## config.mk

```make
export PLATFORM = asap7
export DESIGN_NAME = rv_multicycle_ctrl
export DESIGN_NICKNAME = d
export VERILOG_FILES = /design/src/rtl/rv_ctrl_pkg.sv /design/src/rtl/rv_opcode_decode.sv /design/src/rtl/rv_multicycle_ctrl.sv
export SDC_FILE = /design/constraint.sdc
export NUM_CORES = 1
export LEC_CHECK = 0
export ABC_AREA = 0
export ABC_CLOCK_PERIOD_IN_PS = 955
export BUFFER_PORTS_ARGS = -buffer_cell BUFx2_ASAP7_75t_R
export CAP_MARGIN = 20
export CORE_MARGIN = 1.5
export CORE_UTILIZATION = 57
export CORNER = WC
export DETAILED_ROUTE_END_ITERATION = 10
export GPL_ROUTABILITY_DRIVEN = 0
export GPL_TIMING_DRIVEN = 0
export PLACE_DENSITY = 0.95
export SLEW_MARGIN = 15
export SYNTH_ARGS = -nofsm -noshare
export SYNTH_HDL_FRONTEND = slang
export SYNTH_HIERARCHICAL = 1
export SYNTH_MINIMUM_KEEP_SIZE = 0
export SYNTH_SLANG_ARGS = --single-unit
```

## constraint.sdc

```tcl
# times in ps, capacitances in fF
create_clock -name clk -period 955 [get_ports clk]
set_input_delay 191 -clock clk [delete_from_list [all_inputs] [get_ports clk]]
set_output_delay 191 -clock clk [all_outputs]
set_load 2 [all_outputs]
```

## src/rtl/rv_ctrl_pkg.sv

```systemverilog
// rv_ctrl_pkg
// Shared definitions for the RISC-V control units.
//   - state_t   : multi-cycle sequencer state encoding (also seen on state_o)
//   - OP_*      : 7-bit major opcodes understood by the decoder
//   - ALUOP_*   : 2-bit ALU control class handed to the ALU decoder
package rv_ctrl_pkg;

  typedef enum logic [2:0] {
    S_FETCH  = 3'b000,
    S_DECODE = 3'b001,
    S_EXEC   = 3'b010,
    S_MEM    = 3'b011,
    S_WB     = 3'b100,
    S_TRAP   = 3'b101
  } state_t;

  localparam logic [6:0] OP_RTYPE  = 7'h33;
  localparam logic [6:0] OP_ITYPE  = 7'h13;
  localparam logic [6:0] OP_LOAD   = 7'h03;
  localparam logic [6:0] OP_STORE  = 7'h23;
  localparam logic [6:0] OP_BRANCH = 7'h63;
  localparam logic [6:0] OP_JAL    = 7'h6F;
  localparam logic [6:0] OP_LUI    = 7'h37;

  localparam logic [1:0] ALUOP_ADD    = 2'b00;
  localparam logic [1:0] ALUOP_SUB    = 2'b01;
  localparam logic [1:0] ALUOP_RFUNCT = 2'b10;
  localparam logic [1:0] ALUOP_IFUNCT = 2'b11;

endpackage

```

## src/rtl/rv_opcode_decode.sv

```systemverilog
// rv_opcode_decode
// Combinational map from an opcode to instruction-class flags and the ALU
// control class. Shared by the single-cycle and multi-cycle control units.
// Ports:
//   opcode    in  OPCODE_W  opcode to classify (only 7 is meaningful)
//   is_load   out 1         0x03
//   is_store  out 1         0x23
//   is_branch out 1         0x63
//   is_jal    out 1         0x6F
//   legal     out 1         one of the seven supported opcodes
//   alusrc    out 1         ALU operand B is the immediate
//   aluop     out 2         ALU control class
module rv_opcode_decode
  import rv_ctrl_pkg::*;
#(
  parameter int OPCODE_W = 7
) (
  input  logic [OPCODE_W-1:0] opcode,
  output logic                is_load,
  output logic                is_store,
  output logic                is_branch,
  output logic                is_jal,
  output logic                legal,
  output logic                alusrc,
  output logic [1:0]          aluop
);

  logic is_rtype;
  logic is_itype;
  logic is_lui;

  always_comb begin
    is_rtype  = (opcode == OP_RTYPE);
    is_itype  = (opcode == OP_ITYPE);
    is_load   = (opcode == OP_LOAD);
    is_store  = (opcode == OP_STORE);
    is_branch = (opcode == OP_BRANCH);
    is_jal    = (opcode == OP_JAL);
    is_lui    = (opcode == OP_LUI);
    legal     = is_rtype | is_itype | is_load | is_store | is_branch | is_jal | is_lui;
    // LUI uses the immediate path so the datapath can pass it through the ALU.
    alusrc    = is_itype | is_load | is_store | is_lui;
    if (is_rtype)       aluop = ALUOP_RFUNCT;
    else if (is_itype)  aluop = ALUOP_IFUNCT;
    else if (is_branch) aluop = ALUOP_SUB;
    else                aluop = ALUOP_ADD;
  end

endmodule

```

## src/rtl/rv_multicycle_ctrl.sv

```systemverilog
// rv_multicycle_ctrl
// Multi-cycle RISC-V control sequencer: FETCH -> DECODE -> EXEC -> [MEM] ->
// [WB], with a ready-based memory handshake, a global stall and a sticky
// illegal-opcode trap.
// Optional feature: define CTRL_PERF_CNT_EN to add cycle_cnt / instr_cnt.
// Ports:
//   clk, rst          clock, asynchronous active-high reset
//   opcode            opcode from memory read data, latched on ir_we
//   mem_ready         memory finished the current fetch/load/store
//   stall             freeze the sequencer and suppress all write strobes
//   ir_we, pc_we      instruction register / PC write strobes
//   regwr, mw         register-file / data-memory write strobes
//   br, jump, memreg, mr, alusrc, aluop   datapath control levels
//   illegal           sticky trap flag
//   state_o           current state, for debug
//   cycle_cnt, instr_cnt  (CTRL_PERF_CNT_EN only) free-running counters
module rv_multicycle_ctrl
  import rv_ctrl_pkg::*;
#(
  parameter int OPCODE_W = 7,
  parameter int ALUOP_W  = 2
`ifdef CTRL_PERF_CNT_EN
  ,
  parameter int CNT_W    = 32
`endif
) (
  input  logic                clk,
  input  logic                rst,
  input  logic [OPCODE_W-1:0] opcode,
  input  logic                mem_ready,
  input  logic                stall,
  output logic                ir_we,
  output logic                pc_we,
  output logic                br,
  output logic                jump,
  output logic                memreg,
  output logic                mr,
  output logic                mw,
  output logic                alusrc,
  output logic                regwr,
  output logic [ALUOP_W-1:0]  aluop,
  output logic                illegal,
  output logic [2:0]          state_o
`ifdef CTRL_PERF_CNT_EN
  ,
  output logic [CNT_W-1:0]    cycle_cnt,
  output logic [CNT_W-1:0]    instr_cnt
`endif
);

  state_t              state_reg;
  logic [OPCODE_W-1:0] opcode_reg;

  logic       dec_load;
  logic       dec_store;
  logic       dec_branch;
  logic       dec_jal;
  logic       dec_legal;
  logic       dec_alusrc;
  logic [1:0] dec_aluop;
  logic [1:0] aluop_lo;
  logic       strobe_en;

  rv_opcode_decode #(
    .OPCODE_W (OPCODE_W)
  ) u_decode (
    .opcode    (opcode_reg),
    .is_load   (dec_load),
    .is_store  (dec_store),
    .is_branch (dec_branch),
    .is_jal    (dec_jal),
    .legal     (dec_legal),
    .alusrc    (dec_alusrc),
    .aluop     (dec_aluop)
  );

  // Sequencer. stall simply withholds every state/opcode update.
  always_ff @(posedge clk or posedge rst) begin
    if (rst) begin
      state_reg  <= S_FETCH;
      opcode_reg <= '0;
    end else if (!stall) begin
      case (state_reg)
        S_FETCH: begin
          if (mem_ready) begin
            opcode_reg <= opcode;
            state_reg  <= S_DECODE;
          end
        end
        S_DECODE: state_reg <= dec_legal ? S_EXEC : S_TRAP;
        S_EXEC: begin
          if (dec_branch)                 state_reg <= S_FETCH;
          else if (dec_load || dec_store) state_reg <= S_MEM;
          else                            state_reg <= S_WB;
        end
        S_MEM: begin
          if (mem_ready) state_reg <= dec_load ? S_WB : S_FETCH;
        end
        S_WB:    state_reg <= S_FETCH;
        S_TRAP:  state_reg <= S_TRAP;
        default: state_reg <= S_FETCH;
      endcase
    end
  end

  // Outputs are decoded from state and latched opcode. Levels naturally hold
  // during stall because neither changes; strobes are masked by stall. rst is
  // folded in so every output is 0 while reset is asserted, and a store in
  // flight is withdrawn immediately when reset arrives.
  always_comb begin
    strobe_en = !stall && !rst;
    ir_we     = (state_reg == S_FETCH) && mem_ready && strobe_en;
    pc_we     = strobe_en && (((state_reg == S_EXEC) && dec_branch) ||
                              ((state_reg == S_MEM) && dec_store && mem_ready) ||
                              (state_reg == S_WB));
    regwr     = (state_reg == S_WB) && strobe_en;
    // mw stays up through wait cycles; memory commits on its mem_ready cycle.
    mw        = (state_reg == S_MEM) && dec_store && strobe_en;
    mr        = !rst && ((state_reg == S_FETCH) || ((state_reg == S_MEM) && dec_load));
    br        = (state_reg == S_EXEC) && dec_branch;
    jump      = (state_reg == S_WB) && dec_jal;
    memreg    = (state_reg == S_WB) && dec_load;
    alusrc    = (state_reg == S_EXEC) && dec_alusrc;
    aluop_lo  = (state_reg == S_EXEC) ? dec_aluop : ALUOP_ADD;
    illegal   = (state_reg == S_TRAP);
  end

  assign aluop   = ALUOP_W'(aluop_lo);
  assign state_o = state_reg;

`ifdef CTRL_PERF_CNT_EN
  always_ff @(posedge clk or posedge rst) begin
    if (rst) begin
      cycle_cnt <= '0;
      instr_cnt <= '0;
    end else begin
      if (state_reg != S_TRAP) cycle_cnt <= cycle_cnt + CNT_W'(1);
      if (pc_we)               instr_cnt <= instr_cnt + CNT_W'(1);
    end
  end
`endif

endmodule

```

==> reports/metrics.cfg, run 1 <==
[clocking]
cts_tree=done
postCtsResizedCells=0
cts_made_buffers=3
insertion_delay_ps=56
cts_num_sinks=10
cts_setup_buffers=0
h-tree-depth=1
hold_buffers=0
cts.clk_slew.worst_paths_ps=27
root_buffer=BUFx2
cts_buffer_depth=2

[logic_synthesis]
yosysMostFrequentCell=INVx1
yosysTopAreaCell=DFFASRHQNx1
syn_avg_cell_area_um2=0.1191
synth.distinct_cells=29
ys.flop_type=DFFASRHQNx1
synth_area_um2=13.34
yosys.area.top_type_share_pct=28.42
synthArstFlopShare_pct=100.0
netlist_top_cells_area=DFFASRHQNx1, NAND2x1, OA21x2
synth-seq-cells=10
synthTopCellsByCount=INVx1, NAND2x1, AND2x2, OA21x2, DFFASRHQNx1
ys_warn_count=33
ys_seq_area_share_pct=28.42
syn_inst=112

[job]
maxCapViolCount=0

[finish]
synthToLayoutAreaGrowth_pct=25.68
ff_latch_area_um2=3.791
nFillCells=129
final_layout_size_suffix_gt1_share_pct=46.98
multi_input_area_um2=7.436
antenna_cells=0
largest_register_ffs=7
nets=162

[timing]
slew_headroom_pct=57.62
hold_violations=0
tns_ps=0
grt_setup_unrepaired=false
clock_skew_ps=4.215
max_freq_mhz=1467
tightest_slew_ps=135.6
setup-violations-final=0
fin_crit_ps=681.8
period_share_pct=71.40
slew_viol_final=0

[die]
die_area_um2=61.42
core_um2=22.06
core.rowCount=17
die_w_um=7.837
die_y_um=7.837
start_util_pct=60.48
ios=26

[place]
dp_hpwl_um=213.1
port_buffers=25

[routing]
postRouteAntennaNets=0
dr.pass1.iters=2
vias_per_cell=5.454
drc=0
drt_iter0_drc=4
avgRoutedWirePerCell_um=1.350
vias=998
routed_wirelength_um=247

[global_routing]
grt_pass1_wl_um=422
track_usage_pct=5.330
grt_pass1_vias=980
grt.overflow.total=0
grt_max_degree=12

[worst_setup_path]
path_class=flip-flop to output pin
required_ps=764
start_kind=flip-flop
crit_arrival_ps=491
worstRegToRegCells=10
cp-end-kind=output pin
crit_fanout=4

[pwr]
power_density_nw_per_um2=4558
p_switching_mw=0.03235
total_power_mw=0.07643
seqPwrFrac_pct=27.6
leakagePower_nw=201.9
combPwrFrac_pct=65.4
vdd_drop_max_mv=1.905
pwr-share-clk_pct=7.0
p_int_mw=0.04388
swShare_pct=42.32

[status]
status=finished, final reports clean

[min_path]
hold_path.class=flip-flop to flip-flop
whs_path_depth=2

## layout by cell type, fill, tap and decap left out
| cell type | count |
|---|---|
| BUFx2 | 29 |
| INVx1 | 17 |
| NAND2x1 | 14 |
| OA21x2 | 11 |
| AND2x2 | 11 |
| DFFASRHQNx1 | 10 |
| TIEHIx1 | 10 |
| AND3x1 | 7 |
| INVx2 | 5 |
| NOR2x1 | 5 |
| BUFx6f | 3 |
| OR4x1 | 3 |
| BUFx12f | 2 |
| AO32x1 | 2 |
| XNOR2x1 | 2 |
| OA211x2 | 2 |
| AO21x1 | 2 |
| AND5x1 | 2 |
| OR3x1 | 2 |
| NAND2x2 | 1 |
| OR2x2 | 1 |
| AO31x2 | 1 |
| AND4x2 | 1 |
| AO221x1 | 1 |
| OAI21x1 | 1 |
| AND3x2 | 1 |
| AND3x4 | 1 |
| AOI21x1 | 1 |
| OR3x2 | 1 |
## metrics by stage
step           instances  hold slack (ps)  utilization (%)  setup WS [ps]  cell area [µm²]
2_1_floorplan        121            99.43                -          383.4            13.73
6_report             183            103.5            76.01          273.2            16.77
3_5_place_dp         180            102.5            75.02          340.8            16.55
5_1_grt              183            105.4            76.01          258.7            16.77
4_1_cts              183            102.8            76.01          272.7            16.77
3_3_place_gp         180            102.6            75.02          345.6            16.55
## worst paths after layout
| path | slack, ps | start | end |
|---|---|---|---|
| setup / recovery | 273 | opcode_reg[0] | pc_we |
| setup reg to reg | 465 | opcode_reg[4] | state_o[0] |
| hold reg to reg | 103 | opcode_reg[5] | opcode_reg[5] |
| max in group asynchronous | 748 | rst | state_o[2] |
| min in group asynchronous | 170 | rst | opcode_reg[4] |
| hold / removal | 103 | opcode_reg[5] | opcode_reg[5] |
## cell families after synthesis
kind of cell | count (synthesis) | share of synthesized area (%)
xor gates and xnor gates | 2 | 2.623
and+or+nand+nor | 50 | 35.30
AOI/OAI and AO/OA | 21 | 17.81
other | 1 | 0.3279
buffers and inverters | 28 | 15.52
DFF | 10 | 28.42
## metal layers
layer / up-vias / wire length, µm / GRT usage (%)
M4: 10 / 23 / 1.789
M2: 513 / 95 / 11.75
M7: - / 0 / 0
M6: 0 / 0 / 0
M3: 51 / 120 / 10.36
M5: 0 / 8 / 2.099
M1: 424 / - / -
## layout make-up
cell class	instances	area share, %
plain buffers	6	6.174
inverters	22	6.174
clock buffers	3	1.304
multi-input cells	73	44.35
flip-flops and latches	10	22.61
tie cells	10	2.609
repair buffers	25	10.87
well taps	34	5.913
## worst max-delay path, stage by stage, from the launching register on
cell,delay (ps)
DFFASRHQNx1,101
INVx1,30
NAND2x1,20
OR3x1,62
OR3x1,51
INVx1,28
AND3x1,43
OA211x2,38
OA21x2,30
BUFx2,30
## power groups by stage
stage               Combinational [mW]  Sequential [mW]  Clock, mW
global route                    0.0524           0.0214    0.00579
global placement                0.0489           0.0211          0
CTS                             0.0500           0.0211    0.00548
detailed placement              0.0499           0.0212          0
finish                          0.0500           0.0211    0.00537
floorplan                       0.0431           0.0208          0
Note: power is estimated with default switching activity, not from simulation.
==> run 2, diff against run 1 <==
ABC_CLOCK_PERIOD_IN_PS = 630   (was 955)
CORE_UTILIZATION = 53   (was 57)
PLACE_DENSITY = 0.92   (was 0.95)
clock period = 630 ps   (was 955 ps; I/O delays follow)
==> run 2 against run 1 <==
Wire length grew 6.9%; register-to-register slack lost 320 ps; final area grew 1.2%; clock-buffer cell count is the same; setup slack lost 250 ps; via count grew 4.8%; critical path type unchanged.
==> reports/metrics.cfg, run 2 (synthesis results as in run 1) <==
[die]
core.rowCount=18  ; +1
core_um2=24.14  ; +9.5%
die_y_um=8.017  ; +2.3%
die_area_um2=64.27  ; +4.6%
ios=26  ; unchanged
start_util_pct=55.26  ; -5.2 points
die_w_um=8.017  ; +2.3%

[finish]
layout_common_cells=BUFx2, INVx1, NAND2x1, OA21x2, AND2x2
fin_area_um2=16.97  ; +1.2%
final_common_cell=BUFx2
fin_util_pct=70.29  ; -5.7 points
synthToLayoutAreaGrowth_pct=27.21
nets=164  ; +1.2%
final_layout_size_suffix_gt1_share_pct=47.68  ; +0.70 points
largest_register_ffs=7  ; unchanged
antenna_cells=0  ; unchanged

[worst_setup_path]
path_class=flip-flop to output pin
r2r_end=state_o[0]
crit_fanout=4  ; unchanged
rrSetupSlack_ps=140  ; -324 ps
required_ps=504  ; -260 ps
crit_arrival_ps=482  ; -9 ps
rr_startpoint=opcode_reg[4]
cp-end-kind=output pin
worstRegToRegCells=10  ; unchanged
start_kind=flip-flop

[pwr]
pwr-share-clk_pct=6.9  ; about the same
swShare_pct=42.44  ; +0.11 points
p_int_mw=0.06774  ; +54%
p_switching_mw=0.05010  ; +55%
vdd_drop_max_mv=2.872  ; +51%
combPwrFrac_pct=66.4  ; +1.0 points
seqPwrFrac_pct=26.7  ; -0.9 points
leakagePower_nw=204.2  ; +1.1%
power_density_nw_per_um2=6955  ; +53%

[clocking]
cts.clk_slew.worst_paths_ps=27  ; about the same
cts_made_buffers=3  ; unchanged
cts_num_sinks=10  ; unchanged
insertion_delay_ps=56  ; about the same
cts_tree=done
root_buffer=BUFx2
postCtsResizedCells=0  ; unchanged
cts_buffer_depth=2  ; unchanged
h-tree-depth=1  ; unchanged

[global_routing]
grt.busiest_layer=M2
track_usage_pct=5.065  ; -0.27 points
grt_use_m3_pct=9.953  ; -0.41 points
m2_usage_pct=10.56  ; -1.2 points
grt_max_degree=12  ; unchanged
grt_pass1_wl_um=436  ; +3.3%
gr-usage-m4_pct=1.860  ; +0.070 points
grt.overflow.total=0  ; unchanged
grt_pass1_vias=953  ; -2.8%

[place]
pre_cts_slack_ps=80.96  ; -259.9 ps
port_buffers=25  ; unchanged
dp_hpwl_um=222.9  ; +4.6%
placed_cell_area_um2=16.61  ; +0.35%

[routing]
drc=0  ; unchanged
routed_wirelength_um=264  ; +6.9%
postRouteAntennaNets=0  ; unchanged
dr.pass1.iters=4  ; +2
avgRoutedWirePerCell_um=1.412  ; +4.6%
routedLengthm2_um=102  ; +7.4%
vias_per_cell=5.594  ; +2.6%
vias=1046  ; +4.8%
dr_wl_m3_um=128  ; +6.7%
m4WireLength_um=21  ; -8.7%
drt_iter0_drc=26  ; +22

[timing]
slew_viol_final=0  ; unchanged
max_freq_mhz=1644
slew_headroom_pct=57.35  ; -0.27 points
tns_ps=0  ; unchanged
fin_crit_ps=608.2
grt_setup_unrepaired=false
clock_skew_ps=4.395  ; +0.1801 ps
tightest_slew_ps=136.5  ; +0.8746 ps
fin_ws_ps=21.84  ; -251.3 ps
period_share_pct=96.53
whs_ps=101.4  ; -2.111 ps
hold_violations=0  ; unchanged
setup-violations-final=0  ; unchanged

[min_path]
whs_path_depth=2  ; unchanged
holdCritStartpoint=opcode[3]
whs_endpoint=opcode_reg[3]
hold_path.class=input pin to flip-flop

[job]
maxCapViolCount=0  ; unchanged

[status]
status=finished, final reports clean

run 2: cell count changes in the layout (fill, tap and decap cells not counted), sizes merged:
cell  change
BUF       +2
run 2: cell type report:
type                       count  area [µm²]
buffer                         6       1.035
tap                           36       1.050
inverter                      22       1.035
clock buffer                   3      0.2187
multi-input combinational     73       7.436
fill                         138       7.173
tie                           10      0.4374
timing repair buffer          27       1.968
sequential                    10       3.791
run 2: per-layer routing:
metal	vias up	part of all wire, %
M1	427	-
M2	536	39
M3	68	48
M4	15	8.0
M5	0	4.5
M6	0	0
M7	-	0
run 2: metrics by stage:
| stage | cells | total power, mW |
|---|---|---|
| 2_1_floorplan | 121 | 0.09685 |
| 3_3_place_gp | 182 | 0.1061 |
| 3_5_place_dp | 182 | 0.1082 |
| 4_1_cts | 185 | 0.1164 |
| 5_1_grt | 187 | 0.1226 |
| 6_report | 187 | 0.1180 |
run 2: power by group through the flow:
stage	combinational (mW)	clock, mW	sequential (mW)
3_5_place_dp	0.0759	0	0.0323
6_report	0.0784	0.00810	0.0316
3_3_place_gp	0.0741	0	0.0320
5_1_grt	0.0819	0.00867	0.0320
4_1_cts	0.0762	0.00829	0.0320
2_1_floorplan	0.0653	0	0.0316
run 2: worst max-delay path: stages (launching register included):
cell and delay, ps:
DFFASRHQNx1 95, INVx1 28, NAND2x1 20, OR3x1 63, OR3x1 50, INVx1 29, AND3x1 42, OA211x2 37
OA21x2 30, BUFx2 30
run 2: worst max path at each step:
stage                   from     to  slack (ps)  depth (start not counted)
3_3_place_gp   opcode_reg[1]  pc_we          85                          9
6_report       opcode_reg[1]  pc_we          22                          9
2_1_floorplan  opcode_reg[1]  pc_we         123                          8
5_1_grt        opcode_reg[0]  pc_we           5                          9
3_5_place_dp   opcode_reg[0]  pc_we          81                          9
4_1_cts        opcode_reg[0]  pc_we          14                          9
run 2: what timing repair did:
item	in CTS	in global routing
setup endpoints to repair	0	1
hold buffers	0	0
setup buffers	0	2
endpoints found under the hold margin	0	0
==> run 3, diff against run 2 <==
CORE_UTILIZATION = 50   (was 53)
PLACE_DENSITY = 0.88   (was 0.92)
==> run 3 against run 2 <==
Clock-buffer cell count rose by 1; maximum frequency fell by 0.60%; combinational power fell by 0.9%; cell count rose by 0.53%; via count fell by 1.1%; setup slack got worse by 3.7 ps; die area rose by 3.7%; critical path type unchanged; largest cell class unchanged; largest power group unchanged; highest routed layer unchanged.
==> reports/metrics.cfg, run 3 (synthesis results as in run 1) <==
[status]
status=finished, final reports clean

[pwr]
vdd_drop_max_mv=2.695  ; -6.1%
leakagePower_nw=207.5  ; +1.6%
power_density_nw_per_um2=7124  ; +2.4%

[timing]
fin_ws_ps=18.19  ; -3.650 ps
fin_crit_ps=611.8  ; +3.650 ps
setup-violations-final=0  ; unchanged
max_freq_mhz=1634  ; -0.60%
whs_ps=98.90  ; -2.457 ps
slew_headroom_pct=57.17  ; -0.17 points
period_share_pct=97.11  ; +0.58 points
clock_skew_ps=5.002  ; +0.6062 ps
grt_setup_unrepaired=false
hold_violations=0  ; unchanged
tightest_slew_ps=137.0  ; +0.5506 ps
tns_ps=0  ; unchanged
slew_viol_final=0  ; unchanged

[die]
die_y_um=8.165  ; +1.8%
start_util_pct=53.51  ; -1.7 points
core.rowCount=18  ; unchanged
ios=26  ; unchanged
die_w_um=8.165  ; +1.8%
die_area_um2=66.67  ; +3.7%
core_um2=24.93  ; +3.3%

[worst_setup_path]
cp-startpoint=opcode_reg[1]
worstRegToRegCells=10  ; unchanged
crit_arrival_ps=486  ; +4 ps
crit_fanout=4  ; unchanged
rrSetupSlack_ps=140  ; about the same
cp-end-kind=output pin
required_ps=504  ; about the same
rr_startpoint=opcode_reg[4]
r2r_end=state_o[0]
path_class=flip-flop to output pin
start_kind=flip-flop
endpoint=pc_we

[place]
pre_cts_slack_ps=82.44  ; +1.484 ps
dp_hpwl_um=215.5  ; -3.3%
port_buffers=25  ; unchanged
placed_cell_area_um2=16.61  ; unchanged

[routing]
dr.pass1.iters=2  ; -2
postRouteAntennaNets=0  ; unchanged
vias=1035  ; -1.1%
drc=0  ; unchanged
dr_wl_m3_um=116  ; -9.4%
vias_per_cell=5.505  ; -1.6%
m4WireLength_um=22  ; +4.8%
routedLengthm2_um=95  ; -6.9%
top_layer=M5
drt_iter0_drc=23  ; -12%
avgRoutedWirePerCell_um=1.351  ; -4.3%
routed_wirelength_um=254  ; -3.8%

[finish]
antenna_cells=0  ; unchanged
synthToLayoutAreaGrowth_pct=28.52
final_common_cell=BUFx2
layout_common_cells=BUFx2, INVx1, NAND2x1, OA21x2, AND2x2
fin_area_um2=17.15  ; +1.0%
largest_register_ffs=7  ; unchanged
multi_input_area_um2=7.436  ; unchanged
nFillCells=144  ; +4.3%
nets=164  ; unchanged
final_layout_size_suffix_gt1_share_pct=48.03  ; +0.34 points
ff_latch_area_um2=3.791  ; unchanged

[clocking]
insertion_delay_ps=58  ; about the same
root_buffer=BUFx2
cts.clk_slew.worst_paths_ps=31  ; +4 ps
hold_buffers=0  ; unchanged
h-tree-depth=1  ; unchanged
cts_made_buffers=3  ; unchanged
cts_buffer_depth=2  ; unchanged
cts_num_sinks=10  ; unchanged
cts_tree=done

[global_routing]
grt.overflow.total=0  ; unchanged
grt_pass1_vias=982  ; +3.0%
track_usage_pct=4.849  ; -0.22 points
grt_pass1_wl_um=433  ; -0.69%
grt_max_degree=12  ; unchanged

[min_path]
hold_path.class=input pin to flip-flop

[job]
maxCapViolCount=0  ; unchanged

[run 3: cell types whose count changed in the layout (fill, tap and decap cells not counted)]
cell and delta:
BUFx8 +1
[run 3: worst max-delay path: stages, from the launching register on]
cell	delay [ps]
DFFASRHQNx1	98
INVx1	29
NAND2x1	20
OR3x1	62
OR3x1	50
INVx1	29
AND3x1	42
OA211x2	37
OA21x2	30
BUFx2	30
[run 3: layout make-up]
class / count / area share (%)
Multi-Input combinational cell: 73 / 43.37
Timing Repair Buffer: 27 / 11.48
Sequential cell: 10 / 22.11
Clock buffer: 4 / 2.296
Inverter: 22 / 6.037
Tie cell: 10 / 2.551
Buffer: 6 / 6.037
Tap cell: 36 / 6.122
[run 3: metal layers]
| layer | up-vias | GRT usage [%] |
|---|---|---|
| M2 | 526 | 10.13 |
| M1 | 429 | - |
| M5 | 0 | 2.728 |
| M6 | 0 | 0 |
| M7 | - | 0 |
| M4 | 17 | 1.830 |
| M3 | 63 | 9.171 |
[run 3: report_power, final]
| part | switching (mW) | internal, mW | leakage [nW] |
|---|---|---|---|
| logic | 0.0401 | 0.0375 | 175 |
| clock network | 0.00478 | 0.00794 | 6.13 |
| registers | 0.00523 | 0.0264 | 26.1 |
[run 3: stage by stage]
stage | total power [mW] | std cells | utilization, %
after global placement | 0.1062 | 182 | 66.61
final | 0.1221 | 188 | 68.77
after CTS | 0.1205 | 186 | 68.19
after detailed placement | 0.1076 | 182 | 66.61
after global routing | 0.1271 | 188 | 68.77
after floorplan | 0.09685 | 121 | -
[run 3: what timing repair did]
action / in CTS / in global routing
setup buffers: 0 / 2
endpoints found under the hold margin: 0 / 0
gates resized for setup: 0 / 0
setup endpoints to repair: 0 / 1
[run 3: worst min-delay path by stage]
stage | startpoint | end | slack [ps] | cells past startpoint
3_3_place_gp | opcode_reg[0] | opcode_reg[0] | 103 | 2
2_1_floorplan | opcode_reg[0] | opcode_reg[0] | 99 | 2
5_1_grt | opcode[6] | opcode_reg[6] | 97 | 2
3_5_place_dp | opcode_reg[6] | opcode_reg[6] | 103 | 2
6_report | opcode[6] | opcode_reg[6] | 99 | 2
4_1_cts | opcode[6] | opcode_reg[6] | 99 | 2
